**src/rtl/counter_sweep_ctrl_pkg.sv**
```systemverilog
// rtl/counter_sweep_ctrl_pkg.sv - shared state encoding and default width for the sweep controller
package counter_sweep_ctrl_pkg;

  localparam int DEFAULT_WIDTH = 4;

  typedef enum logic [1:0] {
    IDLE = 2'd0,
    UP   = 2'd1,
    DOWN = 2'd2,
    DONE = 2'd3
  } state_t;

endpackage

```
**src/rtl/updown_cnt.sv**
```systemverilog
// rtl/updown_cnt.sv - loadable up/down counter, wraps modulo 2^WIDTH when left enabled
module updown_cnt
  import counter_sweep_ctrl_pkg::*;
#(
  parameter int WIDTH = DEFAULT_WIDTH
) (
  input  logic             Clk,
  input  logic             reset,
  input  logic             en,
  input  logic             load,
  input  logic [WIDTH-1:0] d,
  input  logic             UpOrDown,
  output logic [WIDTH-1:0] Count
);

  always_ff @(posedge Clk or posedge reset) begin
    if (reset) begin
      Count <= '0;
    end else if (load) begin
      Count <= d;
    end else if (en) begin
      Count <= UpOrDown ? Count + WIDTH'(1) : Count - WIDTH'(1);
    end
  end

endmodule

```
**src/rtl/counter_sweep_ctrl.sv**
```systemverilog
// rtl/counter_sweep_ctrl.sv - runs n up-then-down sweeps between captured bounds lo and hi
module counter_sweep_ctrl
  import counter_sweep_ctrl_pkg::*;
#(
  parameter int WIDTH = DEFAULT_WIDTH
) (
  input  logic             Clk,
  input  logic             reset,
  input  logic             start,
  input  logic             abort,
  input  logic [WIDTH-1:0] lo,
  input  logic [WIDTH-1:0] hi,
  input  logic [WIDTH-1:0] n_sweeps,
  output logic [WIDTH-1:0] Count,
  output logic             UpOrDown,
  output logic             busy,
  output logic             done,
  output logic             err,
  output logic [WIDTH-1:0] sweeps_done
);

  state_t           state;
  logic [WIDTH-1:0] lo_q;
  logic [WIDTH-1:0] hi_q;
  logic [WIDTH-1:0] ns_q;
  logic             start_ok;
  logic             at_top;
  logic             at_bottom;
  logic             sweep_end;
  logic             cnt_en;
  logic             cnt_load;
  logic             cnt_dir;
  logic [WIDTH-1:0] cnt_d;

  assign start_ok  = (lo < hi) && (n_sweeps != '0);
  assign at_top    = (Count == hi_q);
  assign at_bottom = (Count == lo_q + WIDTH'(1));
  // With hi == lo+1 there is no down leg, so the sweep closes at the top.
  assign sweep_end = ((state == UP) && at_top && at_bottom) ||
                     ((state == DOWN) && at_bottom);

  always_comb begin
    cnt_en   = 1'b0;
    cnt_load = 1'b0;
    cnt_dir  = 1'b0;
    cnt_d    = lo_q;
    case (state)
      IDLE: begin
        if (start && start_ok) begin
          cnt_load = 1'b1;
          cnt_d    = lo;
        end
      end
      UP: begin
        if (!abort) begin
          if (sweep_end) begin
            cnt_load = 1'b1;
          end else if (at_top) begin
            cnt_load = 1'b1;
            cnt_d    = hi_q - WIDTH'(1);
          end else begin
            cnt_en  = 1'b1;
            cnt_dir = 1'b1;
          end
        end
      end
      DOWN: begin
        if (!abort) begin
          if (sweep_end) begin
            cnt_load = 1'b1;
          end else begin
            cnt_en = 1'b1;
          end
        end
      end
      default: ;
    endcase
  end

  always_ff @(posedge Clk or posedge reset) begin
    if (reset) begin
      state       <= IDLE;
      lo_q        <= '0;
      hi_q        <= '0;
      ns_q        <= '0;
      sweeps_done <= '0;
      err         <= 1'b0;
    end else begin
      err <= 1'b0;
      case (state)
        IDLE: begin
          if (start) begin
            if (start_ok) begin
              lo_q        <= lo;
              hi_q        <= hi;
              ns_q        <= n_sweeps;
              sweeps_done <= '0;
              state       <= UP;
            end else begin
              err <= 1'b1;
            end
          end
        end
        UP, DOWN: begin
          if (abort) begin
            state <= IDLE;
          end else if (sweep_end) begin
            sweeps_done <= sweeps_done + WIDTH'(1);
            state       <= (sweeps_done + WIDTH'(1) == ns_q) ? DONE : UP;
          end else if ((state == UP) && at_top) begin
            state <= DOWN;
          end
        end
        DONE:    state <= IDLE;
        default: state <= IDLE;
      endcase
    end
  end

  assign busy     = (state == UP) || (state == DOWN);
  assign UpOrDown = (state == UP);
  assign done     = (state == DONE);

  updown_cnt #(.WIDTH(WIDTH)) u_cnt (
    .Clk      (Clk),
    .reset    (reset),
    .en       (cnt_en),
    .load     (cnt_load),
    .d        (cnt_d),
    .UpOrDown (cnt_dir),
    .Count    (Count)
  );

endmodule
```
**config.mk**
```make
export PLATFORM = ihp-sg13g2
export DESIGN_NAME = counter_sweep_ctrl
export DESIGN_NICKNAME = d
export VERILOG_FILES = /design/src/rtl/counter_sweep_ctrl_pkg.sv /design/src/rtl/updown_cnt.sv /design/src/rtl/counter_sweep_ctrl.sv
export SDC_FILE = /design/constraint.sdc
export NUM_CORES = 1
export LEC_CHECK = 0
export BUFFER_PORTS_ARGS = -buffer_cell sg13g2_buf_2
export CAP_MARGIN = 20
export CORE_ASPECT_RATIO = 1.2
export CORE_MARGIN = 20
export CORE_UTILIZATION = 50
export CTS_BUF_LIST = sg13g2_buf_8 sg13g2_buf_16
export CTS_CLUSTER_SIZE = 6
export DETAILED_ROUTE_END_ITERATION = 6
export PLACE_DENSITY = 0.73
export SLEW_MARGIN = 20
export SYNTH_ARGS = -nofsm -noshare
export SYNTH_HDL_FRONTEND = slang
export SYNTH_SLANG_ARGS = --single-unit
```
**constraint.sdc**
```tcl
create_clock -name Clk -period 4.2 [get_ports Clk]
set_input_delay 1.26 -clock Clk [delete_from_list [all_inputs] [get_ports Clk]]
set_output_delay 1.26 -clock Clk [all_outputs]
set_load 0.05 [all_outputs]
```
# After elaboration in Yosys (flattened, before gate mapping)
# Cells that the tools add are included.
# op_classes
n_lt_le_gt_ge,1
muxes,37
n_reduce_logical,15
eq_ne,11
addsub,5
# ops
op,n
4-bit two-way mux,11
4-bit case mux with 2 select lines,2
1-bit two-way mux,15
4-bit by 1-bit adder with 4-bit output (second input constant),3
4-bit == test,3
2-bit two-way mux,6
2-bit != test (second input constant),4
4-bit by 1-bit subtractor with 4-bit output (second input constant),2
2-bit case mux with 3 select lines,1
3-bit AND reduction,2
1-bit logical AND,5
5-bit AND reduction,1
2-bit == test (second input constant),2
4-bit < comparator,1
4-bit != test (second input constant),1
2-bit nonzero test,2
4-bit nonzero test,1
1-bit case mux with 3 select lines,1
2-bit by 1-bit == test with 1-bit output (second input constant),1
2-bit logical NOT,1
1-bit logical OR,2
1-bit case mux with 2 select lines,1
2-bit OR reduction,1
# totals
out_inout_bits,12
elab_cells,76
register_bits,23

# Logic depth before layout (Yosys ltp)
# Gate-level depths: netlist of run 1.
# logic_depth
word_depth,10
depth_mapped,9
mapped_depth_nobuf,6

# By module
# From an unflattened synthesis of run 1, not the netlist that was laid out.
# hier_totals
hier_cells,179
area_unflattened_um2,2761.2
# modules_own_cells
module,area_each_um2,seq_area_each_um2,n_inst,cells_per_inst
counter_sweep_ctrl,2334.8,930.8,1,156
updown_cnt,426.4,196.0,1,23

# Least setup slack after synthesis of run 1
# Ideal clock, no wire load.
# synth_path
path_type,input port to flip-flop
startpoint,input port lo[0]
endpoint,register hi_q[0]
t_arrival_ps,2153
cell_stages,7
setup_slack_ps,1925
cell_sequence,nand2b_1 -> a221oi_1 -> a21o_1 -> buf_2 -> and2_1 -> buf_2 -> mux2_1
# synth_between
elab_chain_len,3
# synth_rtl
element,line,rtl
from (decl),counter_sweep_ctrl.sv:11,"input logic [WIDTH-1:0] lo,"
4-bit < comparator,counter_sweep_ctrl.sv:35,assign start_ok = (lo < hi) && (n_sweeps != '0);
1-bit logical AND,counter_sweep_ctrl.sv:35,
3-bit AND reduction (no source line),--,
to (signal assigned),counter_sweep_ctrl.sv:95,hi_q <= hi;
to (decl),counter_sweep_ctrl.sv:24,logic [WIDTH-1:0] hi_q;
# No other way between the ends.
# A chain may end at the register's enable or synchronous reset.

# Worst setup path after layout of run 1
# layout_path
startpoint,input port lo[0]
endpoint,register sweeps_done[2]
# layout_between
elab_chain_len,4
# layout_rtl
element,line,rtl
4-bit < comparator,counter_sweep_ctrl.sv:35,
1-bit logical AND,counter_sweep_ctrl.sv:35,
2-bit != test (no source line),--,
5-bit AND reduction (no source line),--,
to (signal assigned),counter_sweep_ctrl.sv:108,sweeps_done <= sweeps_done + WIDTH'(1);
to (decl),counter_sweep_ctrl.sv:19,output logic [WIDTH-1:0] sweeps_done
# No other way between the ends.

==> results.cfg, run 1 <==
[status]
status = finished, final reports clean

[final_layout]
layout.nets = 229
layout-drive-gt1-share_pct = 15.57
final.fill_count = 281
syn_to_final_growth_pct = 12.33
antennaDiodeCount = 0

[grt]
grt_usage_pct = 5.779
grt_pass1_vias = 1339
grt_max_degree = 9
antenna_found_initial = 0
grt_pass1_wl_um = 8157
grt_overflow_total = 0

[yosys]
ys_types = 28
syn_avg_cell_area_um2 = 15.29
ys_ff_latch = 23
yosys.cell_count.top_type = dfrbpq_1
yosysSeqAreaShare_pct = 41.40
synth_area_leader_cell = dfrbpq_1
synth_common_cells = 23 x dfrbpq_1, 18 x o21ai_1, 17 x inv_1
postSynthCellCount = 178
ys.warnings.count = 1
synthFlopType = dfrbpq_1
syn_area_um2 = 2722
syn_nets = 194
yosys-top-cells-area = dfrbpq_1 41%, xnor2_1 7.5%, mux2_1 6.0%
synth_top_area_share_pct = 41.40

[floorplan]
io_pins = 28
core_um2 = 5044
start_util_pct = 53.96
chipWidth_um = 107.4
std_cell_rows = 20
die_area_um2 = 12970
chipHeight_um = 120.8
tap_cells = 0

[drt]
drc = 0
drt_iter0_markers = 73
drt-total-wl_um = 5071
vias = 1301
ant_nets = 0
detail_route.first_pass.iterations = 4
post_drt_wl_per_cell_um = 23.92
via_per_inst = 6.137

[setup_path]
timing.critical_path.to = sweeps_done[2]
cp-end-kind = flop
cp_max_fo = 8
start_kind = input port
crit_arrival_ns = 2.58
r2r-end = u_cnt.Count[3]
critPathKind = input port to flop
cp-startpoint = lo[0]
r2r_slack_ns = 2.41
r2r-start = u_cnt.Count[0]
r2r_cells = 7
critPathRequiredTime_ns = 4.22

[timing]
maxSlewHeadroom_pct = 80.93
tns_ns = 0
hold_viol = 0
post-route-period-util_pct = 60.96
maxSlewViolCount = 0
worstMarginPinSlew_ns = 0.4782
setup_viol_count_final = 0
drv_fanout = 0
fmax_mhz = 390.6
rsz0062_at_grt = false
finalClockSkew_ns = 0.001117
fin_crit_ns = 2.560

[pwr]
p_sw_mw = 0.3141
internal_power_mw = 0.6546
p_total_mw = 0.9688
power_frac_seq_pct = 49.2
p_sw_share_pct = 32.42
clkPwrFrac_pct = 14.5
irDropWorstVdd_mv = 2.490
power_frac_comb_pct = 36.2
p_leak_nw = 138.2
powerDensity_nw_per_um2 = 316.9

[cts]
cts_setup_buffers = 0
cts_root_buf = buf_8
clock_sinks = 23
h-tree-depth = 2
cts_buffer_depth = 2
cts_tree = built
cts_resized = 0
cts_made_buffers = 5
clock_latency_ns = 0.14
path_clk_slew_ns = 0.03
ctsHoldBuffers = 0

[placement]
gp_congestion = 0.5087
port-buffer-count = 27
dp_hpwl_um = 4143

[worst_hold_path]
hold_class = flop to flop

[flow_run]
cap_violations = 0
-- per-layer routing --
metal / wire, um / track usage [%] / vias to the layer above
Metal2: 2669 / 14.64 / 585
Metal5: 0 / 0 / -
Metal3: 2314 / 9.112 / 24
Metal4: 87 / 0 / 0
Metal1: - / - / 692
-- metrics by stage --
stage / instances / setup WS, ns / instance area [um^2] / utilization, % / hold WS [ns]
2_1_floorplan: 178 / 1.925 / 2722 / - / 0.3070
3_3_place_gp: 206 / 1.603 / 2934 / 58.17 / 0.3203
3_5_place_dp: 206 / 1.505 / 2934 / 58.17 / 0.3224
4_1_cts: 212 / 1.656 / 3057 / 60.61 / 0.3297
5_1_grt: 212 / 1.517 / 3057 / 60.61 / 0.3473
6_report: 212 / 1.640 / 3057 / 60.61 / 0.3241
-- critical path: stages --
cell and delay [ns]:
buf_2 0.07, nand2b_1 0.10, a221oi_1 0.15, a21o_1 0.18, buf_1 0.16, and2_1 0.22, buf_1 0.22, or2_2 0.16
o21ai_1 0.06
-- logic make-up after synthesis --
kind of cell,Yosys count,synth area share (%)
XOR/XNOR,18,9.600
multiplexers,9,6.000
buffers and inverters,24,6.734
AO/OA/AOI/OAI,33,12.46
flip-flops,23,41.40
AND/OR/NAND/NOR,71,23.80
-- worst min-delay path by stage --
| stage | start | endpoint | depth (start not counted) |
|---|---|---|---|
| floorplan | ns_q[2] | ns_q[2] | 1 |
| global placement | ns_q[2] | ns_q[2] | 1 |
| detailed placement | ns_q[2] | ns_q[2] | 1 |
| CTS | ns_q[2] | ns_q[2] | 1 |
| global route | ns_q[2] | ns_q[2] | 1 |
| finish | ns_q[2] | ns_q[2] | 1 |
-- power groups by stage --
stage	Clock [mW]	Combinational, mW	Sequential, mW
3_3_place_gp	0	0.342	0.476
4_1_cts	0.143	0.353	0.478
5_1_grt	0.151	0.382	0.488
3_5_place_dp	0	0.351	0.480
2_1_floorplan	0	0.253	0.498
6_report	0.141	0.351	0.477
-- registers in the layout, indices dropped and copies added (netlist names) --
signal / flops
lo_q: 4
state: 2
sweeps_done: 4
u_cnt.Count: 4
hi_q: 4
ns_q: 4
err: 1
-- cell type report --
class	instances	area (um^2)	share of cell area, %
multi-input cells	131	1412	46.17
flip-flops and latches	23	1127	36.85
repair buffers	35	303.0	9.911
clock buffers	5	117.9	3.858
inverters	17	92.53	3.027
clock inverters	1	5.443	0.1780
-- layout by cell type (no fill, tap or decap) --
cell type and n:
buf_2 27, nor2b_1 3, nand2b_1 7, nand2_1 11, or2_1 3, o21ai_1 18
a221oi_1 6, buf_1 8, dfrbpq_1 23, xnor2_1 14, and2_1 7, nor3_1 4
a22oi_1 2, nor2_1 14, buf_8 5, and3_1 4, nand4_1 2, nand3b_1 4
a21oi_1 6, inv_1 18, nand3_1 7, mux2_1 9, or4_1 1, xor2_1 4
nor4_1 2, or2_2 1, and4_1 1, a21o_1 1
No activity file was read; power rests on OpenSTA's default activity.
==> run 2, diff against run 1 <==
==> constraint.sdc (replaced) <==
create_clock -name Clk -period 2.6 [get_ports Clk]
set_input_delay 0.78 -clock Clk [delete_from_list [all_inputs] [get_ports Clk]]
set_output_delay 0.78 -clock Clk [all_outputs]
set_load 0.05 [all_outputs]
==> results.cfg, run 2 (synthesis gave the netlist of run 1 again) <==
[drt]
vias = 1285
drt_iter0_markers = 43
drc = 0
post_drt_wl_per_cell_um = 23.42
drt-total-wl_um = 4964
ant_nets = 0
via_per_inst = 6.061
detail_route.first_pass.iterations = 4

[grt]
grt_usage_pct = 5.705
grt_overflow_total = 0
grt_pass1_wl_um = 8056
antenna_found_initial = 0
grt_max_degree = 9
grt_pass1_vias = 1359

[timing]
finalClockSkew_ns = 0.002189
fin_crit_ns = 1.951
setup_slack_ns = 0.6492
maxSlewHeadroom_pct = 79.24
drv_fanout = 0
tns_ns = 0
fmax_mhz = 512.6
maxSlewViolCount = 0
post-route-period-util_pct = 75.03
rsz0062_at_grt = false
hold_viol = 0
worstMarginPinSlew_ns = 0.5205
setup_viol_count_final = 0

[final_layout]
syn_to_final_growth_pct = 12.33
layout.nets = 229
layout_commonest_cell = buf_2
final.fill_count = 277
layout-drive-gt1-share_pct = 15.57
antennaDiodeCount = 0
final_cell_mix = 27 x buf_2, 23 x dfrbpq_1, 18 x inv_1, 18 x o21ai_1
fin_util_pct = 60.61
fin_area_um2 = 3057

[floorplan]
core_um2 = 5044
chipHeight_um = 120.8
tap_cells = 0
die_area_um2 = 12970
io_pins = 28
start_util_pct = 53.96
chipWidth_um = 107.4
std_cell_rows = 20

[setup_path]
crit_arrival_ns = 1.96
r2r_slack_ns = 0.82
slowest_delay_ns = 0.23
start_kind = input port
critPathRequiredTime_ns = 2.61
critPathKind = input port to flop
path_cells = buf_2 > or4_1 > and2_1 > buf_1 > and2_1 > buf_1 > or2_2 > o21ai_1
cp-end-kind = flop
cp_max_fo = 8
crit_path_top_delay_cell = or4_1

[cts]
path_clk_slew_ns = 0.03
ctsHoldBuffers = 0
cts_buffer_depth = 2
cts_setup_buffers = 0
cts_tree = built
cts_made_buffers = 5
cts_resized = 0
cts_root_buf = buf_8
h-tree-depth = 2
clock_latency_ns = 0.14
clock_sinks = 23

[pwr]
powerDensity_nw_per_um2 = 510.8
p_leak_nw = 138.2
p_total_mw = 1.562
irDropWorstVdd_mv = 3.261

[placement]
dp_hpwl_um = 3922
place_ws_ns = 0.5035
gp_congestion = 0.5101
port-buffer-count = 27
placed_area_um2 = 2934

[status]
status = finished, final reports clean

[worst_hold_path]
hold_class = flop to flop

[flow_run]
cap_violations = 0
==> run 2: cell counts in the layout (fill, tap and decap cells not counted) <==
No cell type changed its count.
==> run 2: worst paths after layout <==
path,startpoint,end,cells after the start
max reg2reg,u_cnt.Count[1],u_cnt.Count[3],6
max in group asynchronous,reset,lo_q[0],4
max,n_sweeps[0],sweeps_done[3],8
min reg2reg,ns_q[2],ns_q[2],1
min in group asynchronous,reset,sweeps_done[2],3
min,ns_q[2],ns_q[2],1
==> run 2: routing by layer <==
| layer | GRT usage, % | wire length, um |
|---|---|---|
| Metal5 | 0 | 0 |
| Metal4 | 0 | 54 |
| Metal3 | 9.459 | 2302 |
| Metal2 | 13.84 | 2608 |
==> run 2: final cells by class <==
cell class	count	area [um^2]	area share (%)
clock buffer	5	117.9	3.858
clock inverter	1	5.443	0.1780
multi-input combinational	131	1412	46.17
sequential	23	1127	36.85
inverter	17	92.53	3.027
timing repair buffer	35	303.0	9.911
==> run 2: through the flow <==
stage               hold slack [ns]  cells
floorplan                    0.3070    178
global placement             0.3229    206
detailed placement           0.3177    206
CTS                          0.3284    212
global route                 0.3407    212
finish                       0.3281    212
==> run 2: power breakdown <==
part	switching, mW	internal (mW)	total (mW)
Sequential	0.103	0.667	0.770
Clock	0.0869	0.143	0.230
Combinational	0.314	0.248	0.562
==> run 2: critical path: cells and delay by family <==
family | cells | cell delay [ns]
AO/OA/AOI/OAI | 1 | 0.09
buffers and inverters | 3 | 0.38
AND/OR/NAND/NOR | 4 | 0.70
==> run 3, diff against run 2 <==
--- a/config.mk
+++ b/config.mk
@@ -5,6 +5,7 @@
 export SDC_FILE = /design/constraint.sdc
 export NUM_CORES = 1
 export LEC_CHECK = 0
+export ABC_AREA = 1
 export BUFFER_PORTS_ARGS = -buffer_cell sg13g2_buf_2
 export CAP_MARGIN = 20
 export CORE_ASPECT_RATIO = 1.2
==> constraint.sdc (replaced) <==
create_clock -name Clk -period 1.87 [get_ports Clk]
set_input_delay 0.561 -clock Clk [delete_from_list [all_inputs] [get_ports Clk]]
set_output_delay 0.561 -clock Clk [all_outputs]
set_load 0.05 [all_outputs]
==> results.cfg, run 3 <==
[status]
status = finished, final reports clean

[pwr]
p_sw_mw = 0.8130
internal_power_mw = 1.503
power_frac_seq_pct = 47.0
power_frac_comb_pct = 39.3
irDropWorstVdd_mv = 5.911
p_leak_nw = 138.2
powerDensity_nw_per_um2 = 751.2
clkPwrFrac_pct = 13.7
p_sw_share_pct = 35.11

[cts]
clock_latency_ns = 0.14
h-tree-depth = 2
clock_sinks = 23
cts_made_buffers = 5
path_clk_slew_ns = 0.03
cts_root_buf = buf_8
cts_tree = built
cts_resized = 0
ctsHoldBuffers = 0
cts_setup_buffers = 0
cts_buffer_depth = 2

[final_layout]
layout-drive-gt1-share_pct = 19.40
syn_to_final_growth_pct = 14.72
layout.nets = 249
final_cells = 232
antennaDiodeCount = 0
layout_commonest_cell = nand2_1
final_cell_mix = 36 x nand2_1, 28 x buf_2, 26 x inv_1, 23 x dfrbpq_1, 19 x nor2_1

[grt]
grtUsagemetal4_pct = 0
grt-busiest-layer = Metal2
grt_usage_pct = 5.591
grt_overflow_total = 0
grt_util_metal2_pct = 13.96
grt_pass1_wl_um = 7884
antenna_found_initial = 0
grt_pass1_vias = 1352
grt_use_metal3_pct = 8.972
grt_max_degree = 9

[yosys]
ys.warnings.count = 1
synth_top_area_share_pct = 41.94
ys_types = 24
ys_ff_latch = 23
syn_area_um2 = 2687
syn_avg_cell_area_um2 = 13.78
yosysSeqAreaShare_pct = 41.94
synthFlopType = dfrbpq_1
syn_nets = 211
synth_common_cells = 36 x nand2_1, 25 x inv_1, 23 x dfrbpq_1
synth_area_leader_cell = dfrbpq_1
yosys-top-cells-area = dfrbpq_1 42%, nand2_1 9.7%, xnor2_1 8.6%
yosys.cell_count.top_type = nand2_1
postSynthCellCount = 195

[placement]
placedCellCount = 226
gp_congestion = 0.5206
port-buffer-count = 27
dp_hpwl_um = 4023

[floorplan]
io_pins = 28
start_util_pct = 53.27
core_um2 = 5044
die_area_um2 = 12860
tap_cells = 0
std_cell_rows = 20
chipWidth_um = 106.9
chipHeight_um = 120.3

[setup_path]
cp-startpoint = lo[1]
crit_arrival_ns = 1.68
start_kind = input port
slowest_delay_ns = 0.15
path_cells = buf_2 > inv_1 > nor2_1 > o21ai_1 > a22oi_1 > nor2_1 > nand2_2 > buf_2 > nor2_1 > nor3_1 > nor2_1 > nor2_1 > a22oi_1
critPathKind = input port to flop
r2r-end = u_cnt.Count[0]
r2r-start = u_cnt.Count[0]
r2r_slack_ns = 0.43
critPathRequiredTime_ns = 1.88
cp-end-kind = flop
critPathBufInv = 3
critPathTopFamily = simple AND/OR/NAND/NOR gates
cp_max_fo = 7
r2r_cells = 12
crit_path_top_delay_cell = nor2_1
cpMostUsedCell = nor2_1

[timing]
maxSlewViolCount = 0
fmax_mhz = 599.9
tns_ns = 0
maxSlewHeadroom_pct = 90.47
setup_viol_count_final = 0
hold_viol = 0
drv_fanout = 0
rsz0062_at_grt = false
worstMarginPinSlew_ns = 0.2389
post-route-period-util_pct = 89.15
fin_crit_ns = 1.667
finalClockSkew_ns = 0.003770

[drt]
post_drt_wl_per_cell_um = 20.97
via_per_inst = 5.776
dr_wl_metal3_um = 2191
drt-metal2-wl_um = 2540
ant_nets = 0
drc = 0
drt_iter0_markers = 45
wl_metal4_um = 132
detail_route.first_pass.iterations = 4
vias = 1340
drt-total-wl_um = 4864

[worst_hold_path]
hold_end = sweeps_done[3]
hold_start = sweeps_done[3]
hold_class = flop to flop
hold_depth = 2

[flow_run]
cap_violations = 0
-- run 3: changes by cell type in the layout (fill, tap and decap cells not counted), sizes merged, moves of 3 or more --
| cell | delta |
|---|---|
| nand2 | +30 |
| inv | +10 |
| a21oi | +9 |
| nor2 | +7 |
| a221oi | -6 |
| and2 | -6 |
| a22oi | +5 |
| nand2b | -5 |
| and3 | -4 |
| mux2 | -4 |
| nand3b | -4 |
| or2 | -4 |
| o21ai | -3 |
-- run 3: final cells by class --
type	instances	area [um^2]
Fill cell	286	1961
Sequential cell	23	1127
Inverter	27	150.6
Timing Repair Buffer	33	290.3
Clock inverter	1	5.443
Multi-Input combinational cell	143	1392
Clock buffer	5	117.9
-- run 3: worst register-to-register path, stage by stage, from the launching register on --
cell and delay [ns]:
dfrbpq_1 0.26, xnor2_1 0.13, nand2_1 0.06, nor2_1 0.19, nand2_1 0.09, nand2_1 0.05, nand2_2 0.08, nand2_1 0.06
nand2_1 0.09, nor2_2 0.15, inv_2 0.06, o21ai_1 0.05, o21ai_1 0.06
-- run 3: worst max path at each step --
stage,endpoint,slack [ns],cells after the start
after floorplan,lo_q[1],0.38,9
after global placement,u_cnt.Count[3],0.16,14
after detailed placement,u_cnt.Count[2],0.08,13
after CTS,u_cnt.Count[2],0.23,13
after global routing,u_cnt.Count[2],0.07,13
final,u_cnt.Count[2],0.20,13
-- run 3: routing by layer --
layer | part of all wire (%) | vias up
Metal4 | 2.7 | 0
Metal1 | - | 721
Metal2 | 52 | 586
Metal3 | 45 | 33
Metal5 | 0 | -
-- run 3: power groups by stage --
stage	combinational (mW)	sequential, mW	clock [mW]
after floorplan	0.639	1.14	0
after global placement	0.891	1.09	0
after detailed placement	0.908	1.10	0
after CTS	0.912	1.09	0.325
after global routing	1.01	1.11	0.343
final	0.910	1.09	0.318
-- run 3: cells by family after synthesis --
family                 count (synthesis)  synth area share [%]
AO/OA/AOI/OAI                         39                 14.31
XOR/XNOR                              18                 9.724
buffers and inverters                 29                 6.280
flip-flops                            23                 41.94
multiplexers                           5                 3.376
AND/OR/NAND/NOR                       81                 24.38
-- run 3: metrics by stage --
stage	power (mW)	utilization, %	cell area, um^2	setup slack, ns	hold slack [ns]
global placement	1.981	58.67	2959	0.1588	0.3013
CTS	2.329	61.12	3083	0.2290	0.3263
global route	2.464	61.12	3083	0.06592	0.3428
floorplan	1.777	-	2687	0.3774	0.2867
finish	2.316	61.12	3083	0.2029	0.3212
detailed placement	2.007	58.67	2959	0.08223	0.3185
